==> src/rtl/flag_branch_controller_pkg.sv <==
// ---------------------------------------------------------------------------
// branch_pkg
//   Shared definitions for the execute-stage flag/branch controller:
//   flag bit positions inside the {C,N,Z} register, the two-bit branch type
//   encoding and the redirect FSM state type.
// ---------------------------------------------------------------------------
package branch_pkg;

    // Bit positions inside the 3-bit condition code register {C,N,Z}
    localparam int FLAG_Z = 0;
    localparam int FLAG_N = 1;
    localparam int FLAG_C = 2;

    // Branch type encoding as presented on br_type
    typedef enum logic [1:0] {
        BR_JMP = 2'b00,
        BR_JZ  = 2'b01,
        BR_JN  = 2'b10,
        BR_JC  = 2'b11
    } br_type_e;

    // Redirect sequencing states
    typedef enum logic [1:0] {
        IDLE     = 2'b00,
        REDIRECT = 2'b01,
        FLUSH    = 2'b10
    } state_e;

endpackage

==> src/rtl/flag_branch_controller_if.sv <==
// ---------------------------------------------------------------------------
// flag_branch_controller_if
//   Bundles the ALU flag update, branch, interrupt save/restore and redirect
//   signals of the execute stage.
//   slave  : the controller (consumes ALU/branch/interrupt inputs, drives
//            flag, pc_redirect, pc_target, flush, busy, save_err)
//   master : whoever drives the execute-stage inputs
// ---------------------------------------------------------------------------
interface flag_branch_controller_if #(
    parameter int PC_WIDTH = 32
);
    logic [2:0]          alu_flag_we;
    logic [2:0]          alu_flag;
    logic                br_valid;
    logic [1:0]          br_type;
    logic [PC_WIDTH-1:0] br_target;
    logic                stall;
    logic                int_save;
    logic                int_restore;
    logic [2:0]          flag;
    logic                pc_redirect;
    logic [PC_WIDTH-1:0] pc_target;
    logic                flush;
    logic                busy;
    logic                save_err;

    modport slave (
        input  alu_flag_we, alu_flag, br_valid, br_type, br_target,
               stall, int_save, int_restore,
        output flag, pc_redirect, pc_target, flush, busy, save_err
    );

    modport master (
        output alu_flag_we, alu_flag, br_valid, br_type, br_target,
               stall, int_save, int_restore,
        input  flag, pc_redirect, pc_target, flush, busy, save_err
    );
endinterface

==> src/rtl/flag_branch_controller_save_stack.sv <==
// ---------------------------------------------------------------------------
// flag_save_stack
//   Small LIFO holding 3-bit flag snapshots across nested interrupts.
//   Implemented as a shift register with the top of stack in entry 0, so the
//   popped value is always available combinationally on data_o.
//   Ports: clk, rst (async active-low), push_i/data_i, pop_i, data_o,
//          full_o, empty_o. Push when full and pop when empty are ignored;
//          the caller is responsible for flagging those as errors.
// ---------------------------------------------------------------------------
module flag_save_stack #(
    parameter int SAVE_DEPTH = 2
) (
    input  logic       clk,
    input  logic       rst,
    input  logic       push_i,
    input  logic       pop_i,
    input  logic [2:0] data_i,
    output logic [2:0] data_o,
    output logic       full_o,
    output logic       empty_o
);
    localparam int CW = $clog2(SAVE_DEPTH + 1);

    logic [2:0]    mem_q [SAVE_DEPTH];
    logic [CW-1:0] count_q;

    assign full_o  = (count_q == CW'(SAVE_DEPTH));
    assign empty_o = (count_q == '0);
    assign data_o  = mem_q[0];

    // Push shifts everything one slot deeper; pop shifts it back up.
    always_ff @(posedge clk or negedge rst) begin
        if (!rst) begin
            for (int i = 0; i < SAVE_DEPTH; i++) mem_q[i] <= '0;
            count_q <= '0;
        end else if (push_i && !full_o) begin
            mem_q[0] <= data_i;
            for (int i = 1; i < SAVE_DEPTH; i++) mem_q[i] <= mem_q[i-1];
            count_q <= count_q + CW'(1);
        end else if (pop_i && !empty_o) begin
            for (int i = 0; i < SAVE_DEPTH - 1; i++) mem_q[i] <= mem_q[i+1];
            mem_q[SAVE_DEPTH-1] <= '0;
            count_q <= count_q - CW'(1);
        end
    end
endmodule

==> src/rtl/flag_branch_controller.sv <==
// ---------------------------------------------------------------------------
// flag_branch_controller
//   Execute-stage owner of the {C,N,Z} flag register. Applies per-bit ALU
//   flag writes, resolves JMP/JZ/JN/JC against the bypassed flags (clearing
//   the tested bit), issues a registered PC redirect followed by a
//   FLUSH_CYCLES-long flush, and saves/restores flags across interrupts.
//   Ports: clk, rst (async active-low), bus (slave modport of
//          flag_branch_controller_if carrying all data/control signals).
// ---------------------------------------------------------------------------
module flag_branch_controller
    import branch_pkg::*;
#(
    parameter int PC_WIDTH     = 32,
    parameter int FLUSH_CYCLES = 2,
    parameter int SAVE_DEPTH   = 2
) (
    input  logic                     clk,
    input  logic                     rst,
    flag_branch_controller_if.slave  bus
);
    localparam int CNT_W = (FLUSH_CYCLES > 1) ? $clog2(FLUSH_CYCLES) : 1;

    state_e              state_q;
    logic [CNT_W-1:0]    cnt_q;
    logic [2:0]          flag_q, flag_d;
    logic [PC_WIDTH-1:0] pc_target_q;
    logic                pc_redirect_q, flush_q, busy_q, save_err_q;

    logic [2:0] eff, clearMask, flagNormal, popData;
    logic       condBit, brAccept, brTaken;
    logic       doSave, doRestore, stackFull, stackEmpty, errEvent;

    // Bypass the ALU write into the flag view, decide whether a branch is
    // accepted/taken, and build the next flag value. A conditional branch
    // clears its tested bit whether or not it is taken; a successful restore
    // overrides everything else.
    always_comb begin
        eff        = (bus.alu_flag_we & bus.alu_flag) | (~bus.alu_flag_we & flag_q);
        brAccept   = !bus.stall && bus.br_valid && (state_q == IDLE);
        condBit    = 1'b1;
        clearMask  = 3'b000;
        case (br_type_e'(bus.br_type))
            BR_JZ:   begin condBit = eff[FLAG_Z]; clearMask[FLAG_Z] = 1'b1; end
            BR_JN:   begin condBit = eff[FLAG_N]; clearMask[FLAG_N] = 1'b1; end
            BR_JC:   begin condBit = eff[FLAG_C]; clearMask[FLAG_C] = 1'b1; end
            default: begin condBit = 1'b1;        clearMask = 3'b000;       end
        endcase
        brTaken    = brAccept && condBit;
        flagNormal = brAccept ? (eff & ~clearMask) : eff;
        doRestore  = !bus.stall && bus.int_restore;
        doSave     = !bus.stall && bus.int_save && !bus.int_restore;
        errEvent   = (doSave && stackFull) || (doRestore && stackEmpty);
        if (bus.stall)
            flag_d = flag_q;
        else if (doRestore && !stackEmpty)
            flag_d = popData;
        else
            flag_d = flagNormal;
    end

    // The stack snapshots the flag value this cycle would produce without
    // the restore, so a save coinciding with a branch captures the cleared bit.
    flag_save_stack #(
        .SAVE_DEPTH (SAVE_DEPTH)
    ) u_save_stack (
        .clk     (clk),
        .rst     (rst),
        .push_i  (doSave),
        .pop_i   (doRestore),
        .data_i  (flagNormal),
        .data_o  (popData),
        .full_o  (stackFull),
        .empty_o (stackEmpty)
    );

    // Flag register and sticky save/restore error.
    always_ff @(posedge clk or negedge rst) begin
        if (!rst) begin
            flag_q     <= '0;
            save_err_q <= 1'b0;
        end else begin
            flag_q <= flag_d;
            if (errEvent) save_err_q <= 1'b1;
        end
    end

    // Redirect FSM with registered outputs. REDIRECT always lasts exactly one
    // cycle regardless of stall; the remaining FLUSH_CYCLES-1 flush cycles
    // only count down on unstalled cycles.
    always_ff @(posedge clk or negedge rst) begin
        if (!rst) begin
            state_q       <= IDLE;
            cnt_q         <= '0;
            pc_target_q   <= '0;
            pc_redirect_q <= 1'b0;
            flush_q       <= 1'b0;
            busy_q        <= 1'b0;
        end else begin
            case (state_q)
                IDLE: begin
                    if (brTaken) begin
                        state_q       <= REDIRECT;
                        pc_target_q   <= bus.br_target;
                        cnt_q         <= CNT_W'(FLUSH_CYCLES - 1);
                        pc_redirect_q <= 1'b1;
                        flush_q       <= 1'b1;
                        busy_q        <= 1'b1;
                    end
                end
                REDIRECT: begin
                    pc_redirect_q <= 1'b0;
                    if (cnt_q == '0) begin
                        state_q <= IDLE;
                        flush_q <= 1'b0;
                        busy_q  <= 1'b0;
                    end else begin
                        state_q <= FLUSH;
                    end
                end
                FLUSH: begin
                    if (!bus.stall) begin
                        cnt_q <= cnt_q - CNT_W'(1);
                        if (cnt_q == CNT_W'(1)) begin
                            state_q <= IDLE;
                            flush_q <= 1'b0;
                            busy_q  <= 1'b0;
                        end
                    end
                end
                default: begin
                    state_q       <= IDLE;
                    pc_redirect_q <= 1'b0;
                    flush_q       <= 1'b0;
                    busy_q        <= 1'b0;
                end
            endcase
        end
    end

    assign bus.flag        = flag_q;
    assign bus.pc_redirect = pc_redirect_q;
    assign bus.pc_target   = pc_target_q;
    assign bus.flush       = flush_q;
    assign bus.busy        = busy_q;
    assign bus.save_err    = save_err_q;
endmodule

==> src/flat_wrapper.sv <==
// flat-port wrapper written by rule: the top's interface ports become plain ports
module flag_branch_controller_flat import branch_pkg::*;
#(
    parameter int PC_WIDTH     = 32,
    parameter int FLUSH_CYCLES = 2,
    parameter int SAVE_DEPTH   = 2
)
  (clk, rst, bus_alu_flag_we, bus_alu_flag, bus_br_valid, bus_br_type, bus_br_target, bus_stall, bus_int_save, bus_int_restore, bus_flag, bus_pc_redirect, bus_pc_target, bus_flush, bus_busy, bus_save_err);
  flag_branch_controller_if #(.PC_WIDTH(PC_WIDTH)) bus_i ();
  input  logic clk;
  input  logic rst;
  input wire logic [$bits(bus_i.alu_flag_we)-1:0] bus_alu_flag_we;
  input wire logic [$bits(bus_i.alu_flag)-1:0] bus_alu_flag;
  input wire logic [$bits(bus_i.br_valid)-1:0] bus_br_valid;
  input wire logic [$bits(bus_i.br_type)-1:0] bus_br_type;
  input wire logic [$bits(bus_i.br_target)-1:0] bus_br_target;
  input wire logic [$bits(bus_i.stall)-1:0] bus_stall;
  input wire logic [$bits(bus_i.int_save)-1:0] bus_int_save;
  input wire logic [$bits(bus_i.int_restore)-1:0] bus_int_restore;
  output wire logic [$bits(bus_i.flag)-1:0] bus_flag;
  output wire logic [$bits(bus_i.pc_redirect)-1:0] bus_pc_redirect;
  output wire logic [$bits(bus_i.pc_target)-1:0] bus_pc_target;
  output wire logic [$bits(bus_i.flush)-1:0] bus_flush;
  output wire logic [$bits(bus_i.busy)-1:0] bus_busy;
  output wire logic [$bits(bus_i.save_err)-1:0] bus_save_err;
  assign bus_i.alu_flag_we = bus_alu_flag_we;
  assign bus_i.alu_flag = bus_alu_flag;
  assign bus_i.br_valid = bus_br_valid;
  assign bus_i.br_type = bus_br_type;
  assign bus_i.br_target = bus_br_target;
  assign bus_i.stall = bus_stall;
  assign bus_i.int_save = bus_int_save;
  assign bus_i.int_restore = bus_int_restore;
  assign bus_flag = bus_i.flag;
  assign bus_pc_redirect = bus_i.pc_redirect;
  assign bus_pc_target = bus_i.pc_target;
  assign bus_flush = bus_i.flush;
  assign bus_busy = bus_i.busy;
  assign bus_save_err = bus_i.save_err;
  flag_branch_controller #(.PC_WIDTH(PC_WIDTH), .FLUSH_CYCLES(FLUSH_CYCLES), .SAVE_DEPTH(SAVE_DEPTH)) u_core (.clk(clk), .rst(rst), .bus(bus_i));
endmodule
==> config.mk <==
export PLATFORM = ihp-sg13g2
export DESIGN_NAME = flag_branch_controller_flat
export DESIGN_NICKNAME = d
export VERILOG_FILES = /design/src/rtl/flag_branch_controller_pkg.sv /design/src/rtl/flag_branch_controller_if.sv /design/src/rtl/flag_branch_controller_save_stack.sv /design/src/rtl/flag_branch_controller.sv /design/src/flat_wrapper.sv
export SDC_FILE = /design/constraint.sdc
export NUM_CORES = 1
export LEC_CHECK = 0
export ABC_AREA = 1
export ABC_CLOCK_PERIOD_IN_PS = 2300
export BUFFER_PORTS_ARGS = -buffer_cell sg13g2_buf_2
export CORE_ASPECT_RATIO = 1.25
export CORE_MARGIN = 22
export CORE_UTILIZATION = 54
export DETAILED_ROUTE_END_ITERATION = 7
export GPL_TIMING_DRIVEN = 0
export PLACE_DENSITY = 0.95
export SLEW_MARGIN = 20
export SYNTH_ARGS = -nofsm -noshare
export SYNTH_HDL_FRONTEND = slang
export SYNTH_SLANG_ARGS = --single-unit
==> constraint.sdc <==
create_clock -name clk -period 2.3 [get_ports clk]
set_clock_uncertainty 0.1 [all_clocks]
set_input_delay 0.345 -clock clk [delete_from_list [all_inputs] [get_ports clk]]
set_output_delay 0.345 -clock clk [all_outputs]
set_load 0.05 [all_outputs]
==> summary.txt, run 1 <==
Run status
  • Status: finished clean

Setup path
  • CP required: 2310 ps
  • CP max FO: 8
  • CP max-delay cell: buf_1
  • Arrival time worst endpoint: 1710 ps
  • CP delay by family, top: buffers and inverters
  • Worst path bufs/invs: 4
  • Crit Path Class: reg2reg
  • Crit-path max cell delay: 320 ps
  • Crit-path cells: nand2_1, a21oi_2, nor2_1, nand2_2, nand2_2, buf_8, buf_1, buf_16, buf_1, mux2_1
  • Startpoint types: register
  • Worst Setup End Kind: register

Clocking
  • Clock transition at path regs: 50 ps
  • CTS H-tree lvls: 3
  • CTS Buffer Depth: 2
  • Worst skew pair latency: 230 ps
  • Root buffer cell: buf_4
  • Clk sinks: 49
  • Hold-fix buffers at CTS: 0
  • Post-CTS resize count: 0
  • Total CTS buffers: 9
  • Post-CTS Repair Setup Buffers: 0
  • CTS tree: done

Power
  • Max IR drop VDD: 8050 uV
  • PD cells: 632 nW/um^2
  • Leak: 183 nW

Global routing
  • Largest net degree at the start of global routing: 9
  • Total global routing overflow: 0
  • GR Util All Layers: 0.0664
  • Initial antenna violation count: 0
  • Vias in the first global route: 1723
  • First-pass GRT wire length: 11700 um

Flow run
  • Max-Cap Viols: 0

Timing
  • RSZ-0062 raised after global routing: no
  • Max-fanout violation count: 0
  • Final setup fails: 0
  • Worst Tran Pin Value: 389 ps
  • Final Critical Period: 1700 ps
  • Final TNS setup: 0 ps
  • Max Transition Viols Final: 0
  • Final Hold Violating Endpoints: 0
  • Period utilization: 0.738
  • Peak Freq: 589 MHz
  • Relative slew margins: 0.845

Drt
  • DRT iter0 DRCs: 98
  • Pre-Repair DR Iteration Count: 4
  • Post-DRT Antenna Nets: 0
  • DRC: 0
  • Final WL: 7810 um
  • Avg WL per Cell: 26.6 um
  • Vias per cell: 5.44
  • Vias: 1600

Layout
  • Area taken by flip-flops and latches: 2400 sq um
  • Fin util: 0.690
  • ANT cells: 0
  • Share of cells above drive strength 1: 0.381
  • Filler Cell Count: 305
  • Area grow syn2layout: 26.2%
  • Final net count: 335
  • Multi-input logic area: 1230 sq um

Floorplanning
  • Tapcells: 0
  • Die X-Extent: 120 um
  • Chip height: 140 um
  • Ports: 85
  • Initial Util: 0.547
  • Core area: 7210 sq um
  • Die area: 16800 sq um
  • Row cnt: 25

Synth
  • Compound-Gate Fraction of Synth Area: 0.0680
  • Synth Net Count: 226
  • Multiplexer area fraction after synthesis: 0.147
  • Average size of a mapped cell: 21.9 sq um
  • XOR/XNOR share of the synthesized area: 0.00368
  • Largest family of logic cells by synthesized area: multiplexers
  • Synth warn: 1
  • Mapped Cells: 180
  • Synth Register Bits: 49
  • Synth unique cells: 24
  • Sequential-to-total area share from yosys stat: 0.608
  • Post-synthesis simple-gate area fraction: 0.0938
  • Cell area after synthesis: 3950 sq um

Place
  • Post-DP HPWL: 6470 um
  • GP Congestion: 0.548
  • PortBufs: 84

Hold path
  • Path category of the worst min-delay check: in2reg
## synth_stat cells
library cell	number	area share
nand2_2	3	0.0083
a22oi_1	9	0.025
and3_2	1	0.0032
xnor2_1	1	0.0037
nor2_1	8	0.015
buf_8	1	0.0060
inv_2	3	0.0055
nand2_1	18	0.033
nand2b_2	1	0.0037
nor2b_1	1	0.0023
a21oi_1	5	0.011
buf_4	1	0.0037
mux2_1	32	0.15
nor3_2	1	0.0041
buf_16	3	0.034
o21ai_1	9	0.021
nand2b_1	2	0.0046
buf_1	1	0.0018
inv_1	20	0.028
a221oi_1	1	0.0037
nand3_1	5	0.011
dfrbpq_1	49	0.61
a21oi_2	2	0.0074
nor2_2	3	0.0083
## final cells by class
cell class | count | area share
plain buffers | 6 | 0.0364
clock buffers | 9 | 0.0262
clock inverters | 7 | 0.00765
inverters | 23 | 0.0262
multi-input cells | 102 | 0.248
flip-flops and latches | 49 | 0.482
repair buffers | 98 | 0.173
## registers in the layout, indices dropped and copies added (netlist names)
signal                       flops
u_core.bus.save_err              1
u_core.bus.busy                  1
u_core.cnt_q                     1
u_core.u_save_stack.data_o       3
u_core.bus.flag                  3
u_core.u_save_stack.mem_q        3
u_core.state_q                   2
u_core.bus.pc_redirect           1
u_core.u_save_stack.count_q      2
u_core.bus.pc_target            32
## power by group
group	internal [W]	total [W]	switching [W]
clock	0.000153	0.000340	0.000187
sequential	0.00162	0.00174	0.000122
combinational	0.000372	0.00107	0.000699
total	0.00214	0.00315	0.00101
## worst paths after layout
kind,from,endpoint,slack (ps),cells past startpoint
worst min register to register,u_core.u_save_stack.mem_q[1],u_core.u_save_stack.mem_q[1],200,2
min in group asynchronous,rst,u_core.bus.pc_target[31],480,3
worst max-delay path,u_core.bus.flag[2],u_core.bus.pc_target[11],600,10
max in group asynchronous,rst,u_core.bus.pc_target[18],1270,4
worst max register to register,u_core.bus.flag[2],u_core.bus.pc_target[11],600,10
worst min-delay path,bus_br_target[1],u_core.bus.pc_target[1],200,2
## stage by stage
stage	cells	total power [W]	area [sq um]	hold slack [ps]	setup slack, ps
after global routing	294	0.00328	4980	179	495
after global placement	264	0.00279	4710	172	996
after detailed placement	278	0.00284	4810	188	341
final	294	0.00315	4980	203	602
after floorplan	180	0.00248	3950	168	1120
after CTS	294	0.00317	4980	193	568
## placed cells by master (no fill, tap or decap)
master and n:
inv_1 27, and3_2 1, nor2b_1 1, nand2_1 18, nand2b_1 2, nand2_2 3, dfrbpq_1 49, inv_2 3
nor2_2 3, buf_16 3, buf_8 1, buf_2 84, a22oi_1 9, a21oi_1 5, buf_4 10, o21ai_1 9
buf_1 15, nand2b_2 1, mux2_1 32, nand3_1 5, nor2_1 8, xnor2_1 1, a21oi_2 2, a221oi_1 1
nor3_2 1
## kinds of logic after synthesis
kind of cell / count (synthesis)
XOR/XNOR: 1
flip-flops: 49
multiplexers: 32
AO/OA/AOI/OAI: 26
AND/OR/NAND/NOR: 43
buffers and inverters: 29
## worst reg2reg max path, delay by kind of cell, from the launching register on
family          cells  stage delay (ps)
compound gates      1               60
simple gates        4              260
flops               1              200
buf+inv             4              760
mux                 1              210
## routing by layer
metal | track usage | up-vias | routed length (um)
Metal1 | - | 870 | -
Metal2 | 0.185 | 690 | 4490
Metal3 | 0.0886 | 40 | 3020
Metal4 | 0.00367 | 0 | 293
Metal5 | 0 | - | 0
Power figures use the tool's default switching activity.
==> inputs of run 2 (changes only) <==
--- a/config.mk
+++ b/config.mk
@@ -6,14 +6,14 @@
 export NUM_CORES = 1
 export LEC_CHECK = 0
 export ABC_AREA = 1
-export ABC_CLOCK_PERIOD_IN_PS = 2300
+export ABC_CLOCK_PERIOD_IN_PS = 1750
 export BUFFER_PORTS_ARGS = -buffer_cell sg13g2_buf_2
 export CORE_ASPECT_RATIO = 1.25
 export CORE_MARGIN = 22
-export CORE_UTILIZATION = 54
+export CORE_UTILIZATION = 50
 export DETAILED_ROUTE_END_ITERATION = 7
 export GPL_TIMING_DRIVEN = 0
-export PLACE_DENSITY = 0.95
+export PLACE_DENSITY = 0.9
 export SLEW_MARGIN = 20
 export SYNTH_ARGS = -nofsm -noshare
 export SYNTH_HDL_FRONTEND = slang
==> constraint.sdc (replaced) <==
create_clock -name clk -period 1.75 [get_ports clk]
set_clock_uncertainty 0.1 [all_clocks]
set_input_delay 0.2625 -clock clk [delete_from_list [all_inputs] [get_ports clk]]
set_output_delay 0.2625 -clock clk [all_outputs]
set_load 0.05 [all_outputs]
==> run 2 against run 1 <==
Against the previous run:
- maximum frequency increased by 11%
- combinational power is 31% higher
- sequential share of layout area hardly changed
- first-iteration DRC count fell by 48%
- wire length shrank 0.27%
- cell count is the same
- core utilization fell by 5.0 points
- register-to-register slack worse by 380 ps
- via count down 1.6%
- critical endpoint is now u_core.bus.pc_target[16]
==> summary.txt, run 2 (synthesis results as in run 1) <==
Layout
  • ANT cells: 0
  • Final instance area: 4980 sq um
  • Max reg flops: 32
  • Multi-input logic area: 1230 sq um
  • Share of cells above drive strength 1: 0.384
  • Fin util: 0.640
  • Area grow syn2layout: 26.2%
  • Most frequent cells in the layout: buf_2 (85), dfrbpq_1 (49), mux2_1 (32)
  • Area taken by flip-flops and latches: 2400 sq um
  • Commonest non-fill, non-tap cell in the layout: buf_2
  • Non-Filler Instances: 294
  • Final net count: 335
  • Filler Cell Count: 365

Clocking
  • CTS H-tree lvls: 3
  • Worst skew pair latency: 230 ps
  • Clock transition at path regs: 50 ps
  • Clk sinks: 49
  • Total CTS buffers: 9
  • CTS Buffer Depth: 2
  • Root buffer cell: buf_4
  • Hold-fix buffers at CTS: 0
  • CTS tree: done

Drt
  • DR WL Metal4: 118 um
  • Wire length on Metal3: 3380 um
  • DRT iter0 DRCs: 51
  • Final WL: 7790 um
  • Vias per cell: 5.35
  • Wire length on Metal2: 4290 um
  • Pre-Repair DR Iteration Count: 4
  • Avg WL per Cell: 26.5 um
  • Post-DRT Antenna Nets: 0
  • DRC: 0
  • Vias: 1574

Place
  • Post-placement cell count: 278
  • GP Congestion: 0.563
  • Post-DP HPWL: 6510 um
  • Pre-CTS setup slack: -119 ps
  • PortBufs: 84
  • Placed Area: 4810 sq um

Floorplanning
  • Die area: 17700 sq um
  • Core area: 7780 sq um
  • Ports: 85
  • Tapcells: 0
  • Initial Util: 0.507
  • Die X-Extent: 123 um
  • Row cnt: 26
  • Chip height: 143 um

Timing
  • Max-fanout violation count: 0
  • Final setup fails: 0
  • Final Critical Period: 1530 ps
  • Final worst slack: 223 ps
  • Final Hold Violating Endpoints: 0
  • Peak Freq: 655 MHz
  • Hold slack final: 114 ps
  • Relative slew margins: 0.906
  • RSZ-0062 raised after global routing: no
  • Period utilization: 0.872
  • Max Transition Viols Final: 0
  • Worst Tran Pin Value: 236 ps

Setup path
  • CP required: 1770 ps
  • Worst Setup End Kind: register
  • Crit-path cells: nand2_1, a21oi_2, nor2_1, nand2_2, nand2_2, buf_8, buf_2, buf_16, buf_1, mux2_1
  • CP max-delay cell: mux2_1
  • CP max FO: 8
  • Startpoint types: register
  • Crit-path max cell delay: 210 ps
  • Crit Path Class: reg2reg
  • Cell mode on critical path: nand2_2
  • Arrival time worst endpoint: 1550 ps

Power
  • Leak: 216 nW
  • Max IR drop VDD: 7700 uV
  • PD cells: 829 nW/um^2

Run status
  • Status: finished clean

Global routing
  • Vias in the first global route: 1701
  • GR Util All Layers: 0.0625
  • Largest net degree at the start of global routing: 9
  • Total global routing overflow: 0
  • Initial antenna violation count: 0
  • First-pass GRT wire length: 11700 um

Hold path
  • Path category of the worst min-delay check: in2reg

Flow run
  • Max-Cap Viols: 0
run 2: cell types whose count changed in the layout (fill, tap and decap cells not counted):
| cell | before | now |
|---|---|---|
| buf_1 | 15 | 14 |
| buf_2 | 84 | 85 |
run 2: layer usage:
metal,global-route usage,vias to the layer above,part of all wire
Metal1,-,865,-
Metal2,0.169,684,0.55
Metal3,0.0928,25,0.43
Metal4,0,0,0.015
Metal5,0,-,0
run 2: path summary, 6_finish.rpt:
kind	from	endpoint	slack, ps	depth (start not counted)
hold / removal	bus_br_target[3]	u_core.bus.pc_target[3]	110	2
min in group asynchronous	rst	u_core.u_save_stack.mem_q[2]	330	3
setup reg to reg	u_core.bus.flag[1]	u_core.bus.pc_target[16]	220	10
setup / recovery	u_core.bus.flag[1]	u_core.bus.pc_target[16]	220	10
hold reg to reg	u_core.bus.save_err	u_core.bus.save_err	180	1
max in group asynchronous	rst	u_core.bus.pc_target[17]	710	5
run 2: layout make-up:
cell class                      count  area share
Timing Repair Buffer               98       0.174
Inverter                           23      0.0262
Clock buffer                        9      0.0262
Sequential cell                    49       0.482
Clock inverter                      7     0.00765
Buffer                              6      0.0364
Multi-Input combinational cell    102       0.248
run 2: repair_timing:
item,4_1_cts,5_1_grt
setup buffers,0,0
endpoints found under the setup margin,0,23
resized for setup,0,1
run 2: metrics by stage:
| stage | power (W) | TNS (ps) |
|---|---|---|
| 6_report | 0.00413 | 0 |
| 5_1_grt | 0.00430 | 0 |
| 4_1_cts | 0.00416 | 0 |
| 3_5_place_dp | 0.00373 | -2430 |
| 3_3_place_gp | 0.00367 | 0 |
| 2_1_floorplan | 0.00326 | 0 |
run 2: power by group:
part | total [W] | switching [W] | internal, W
Sequential | 0.00228 | 0.000153 | 0.00212
Combinational | 0.00140 | 0.000916 | 0.000488
Clock | 0.000447 | 0.000246 | 0.000201
Total | 0.00413 | 0.00132 | 0.00281
run 2: critical path: cells and delay by family (launching register included):
| family | cells | cell delay [ps] |
|---|---|---|
| AND/OR/NAND/NOR | 4 | 230 |
| buffers and inverters | 4 | 590 |
| multiplexers | 1 | 210 |
| flip-flops | 1 | 200 |
| AO/OA/AOI/OAI | 1 | 60 |
==> inputs of run 3 (changes only) <==
--- a/config.mk
+++ b/config.mk
@@ -6,14 +6,14 @@
 export NUM_CORES = 1
 export LEC_CHECK = 0
 export ABC_AREA = 1
-export ABC_CLOCK_PERIOD_IN_PS = 1750
+export ABC_CLOCK_PERIOD_IN_PS = 1400
 export BUFFER_PORTS_ARGS = -buffer_cell sg13g2_buf_2
 export CORE_ASPECT_RATIO = 1.25
 export CORE_MARGIN = 22
-export CORE_UTILIZATION = 50
+export CORE_UTILIZATION = 45
 export DETAILED_ROUTE_END_ITERATION = 7
 export GPL_TIMING_DRIVEN = 0
-export PLACE_DENSITY = 0.9
+export PLACE_DENSITY = 0.86
 export SLEW_MARGIN = 20
 export SYNTH_ARGS = -nofsm -noshare
 export SYNTH_HDL_FRONTEND = slang
==> constraint.sdc (replaced) <==
create_clock -name clk -period 1.4 [get_ports clk]
set_clock_uncertainty 0.1 [all_clocks]
set_input_delay 0.21 -clock clk [delete_from_list [all_inputs] [get_ports clk]]
set_output_delay 0.21 -clock clk [all_outputs]
set_load 0.05 [all_outputs]
==> run 3 against run 2 <==
Against the previous run:
- register-to-register slack lost 130 ps
- cell count decreased by 0.34%
- maximum frequency is 17% higher
- sequential cell count did not move
==> summary.txt, run 3 (synthesis results as in run 1) <==
Clocking
  • CTS H-tree lvls: 3
  • CTS Buffer Depth: 2
  • Total CTS buffers: 9
  • Clock transition at path regs: 50 ps
  • Hold-fix buffers at CTS: 0
  • Worst skew pair latency: 230 ps
  • Clk sinks: 49
  • CTS tree: done
  • Root buffer cell: buf_4

Floorplanning
  • Ports: 85
  • Die X-Extent: 128 um
  • Die area: 19000 sq um
  • Core area: 8520 sq um
  • Row cnt: 27
  • Tapcells: 0
  • Initial Util: 0.463
  • Chip height: 149 um

Global routing
  • Vias in the first global route: 1664
  • First-pass GRT wire length: 12300 um
  • Initial antenna violation count: 0
  • Largest net degree at the start of global routing: 9
  • GR Util All Layers: 0.0620
  • Total global routing overflow: 0

Setup path
  • CP max-delay cell: dfrbpq_1
  • Crit Path Class: reg2reg
  • Crit-path cells: nand2_1, a21oi_2, nor2_1, nand2_2, nand2_2, buf_8, buf_8, buf_16, buf_2, mux2_1
  • Arrival time worst endpoint: 1320 ps
  • Crit-path max cell delay: 200 ps
  • Worst Setup End Kind: register
  • Startpoint types: register
  • CP max FO: 8
  • CP required: 1420 ps
  • Register-to-Register Path Depth: 10

Timing
  • Max Transition Viols Final: 0
  • RSZ-0062 raised after global routing: no
  • Period utilization: 0.933
  • Final Critical Period: 1310 ps
  • Max-fanout violation count: 0
  • Worst Tran Pin Value: 245 ps
  • Final worst slack: 94.0 ps
  • Final setup fails: 0
  • Relative slew margins: 0.902
  • Final TNS setup: 0 ps
  • Final Hold Violating Endpoints: 0
  • Peak Freq: 766 MHz

Layout
  • Max reg flops: 32
  • Fin util: 0.586
  • Share of cells above drive strength 1: 0.396
  • Commonest non-fill, non-tap cell in the layout: buf_2
  • Final instance area: 5000 sq um
  • Most frequent cells in the layout: buf_2 (86), dfrbpq_1 (49), mux2_1 (32)
  • Non-Filler Instances: 293
  • Final net count: 334
  • Filler Cell Count: 451
  • Area grow syn2layout: 26.7%
  • ANT cells: 0

Run status
  • Status: finished clean

Drt
  • DRC: 0
  • Pre-Repair DR Iteration Count: 4
  • DRT iter0 DRCs: 65
  • Post-DRT Antenna Nets: 0
  • Vias per cell: 5.31
  • Avg WL per Cell: 27.6 um
  • Final WL: 8100 um
  • Vias: 1555

Place
  • Placed Area: 4800 sq um
  • Post-DP HPWL: 6760 um
  • PortBufs: 84
  • GP Congestion: 0.544
  • Post-placement cell count: 277
  • Pre-CTS setup slack: -430 ps

Hold path
  • Hold Crit Depth: 2
  • Path category of the worst min-delay check: in2reg

Power
  • Max IR drop VDD: 5990 uV
  • PD cells: 1040 nW/um^2
  • Leak: 253 nW

Flow run
  • Max-Cap Viols: 0
run 3: changes by cell type in the layout (fill, tap and decap cells not counted), sizes merged:
cell and delta:
buf -1
run 3: per-stage QoR:
| step | power [W] | hold slack [ps] |
|---|---|---|
| 4_1_cts | 0.00524 | 48.6 |
| 2_1_floorplan | 0.00407 | 168 |
| 3_3_place_gp | 0.00459 | 173 |
| 5_1_grt | 0.00541 | 31.0 |
| 6_report | 0.00519 | 62.4 |
| 3_5_place_dp | 0.00467 | 188 |
run 3: per-layer routing:
layer | vias up | wire (um) | GRT usage
Metal1 | 865 | - | -
Metal5 | - | 0 | 0
Metal2 | 674 | 4970 | 0.179
Metal3 | 16 | 3080 | 0.0811
Metal4 | 0 | 51 | 0
run 3: where the power goes:
group          total (W)  switching, W  internal (W)
combinational    0.00177       0.00115      0.000615
sequential       0.00286      0.000204       0.00265
clock           0.000565      0.000313      0.000252
run 3: path summary, 6_finish.rpt:
| kind | from | end | slack (ps) |
|---|---|---|---|
| min in group asynchronous | rst | u_core.u_save_stack.mem_q[1] | 380 |
| max in group asynchronous | rst | u_core.bus.pc_target[30] | 410 |
| min | bus_br_target[22] | u_core.bus.pc_target[22] | 60 |
| max reg2reg | u_core.bus.flag[2] | u_core.bus.pc_target[29] | 90 |
| min reg2reg | u_core.bus.pc_redirect | u_core.bus.pc_redirect | 200 |
| max | u_core.bus.flag[2] | u_core.bus.pc_target[29] | 90 |
run 3: layout make-up:
| type | instances | area [sq um] | area share |
|---|---|---|---|
| multi-input combinational | 102 | 1230 | 0.247 |
| clock buffer | 9 | 131 | 0.0261 |
| inverter | 23 | 131 | 0.0261 |
| buffer | 6 | 181 | 0.0363 |
| clock inverter | 7 | 38.1 | 0.00762 |
| timing repair buffer | 97 | 884 | 0.177 |
| sequential | 49 | 2400 | 0.480 |
run 3: worst max-delay path: cells and delay by family (launching register included):
family                 cells  cell delay [ps]
buffers and inverters      4              380
multiplexers               1              190
flip-flops                 1              200
AND/OR/NAND/NOR            4              250
AO/OA/AOI/OAI              1               60
run 3: timing repair:
action                     in CTS  in global routing
gates cloned                    0                  0
setup buffers                   0                  0
pin swaps                       0                  0
gates resized for setup         5                  2
setup endpoints to repair      29                 13
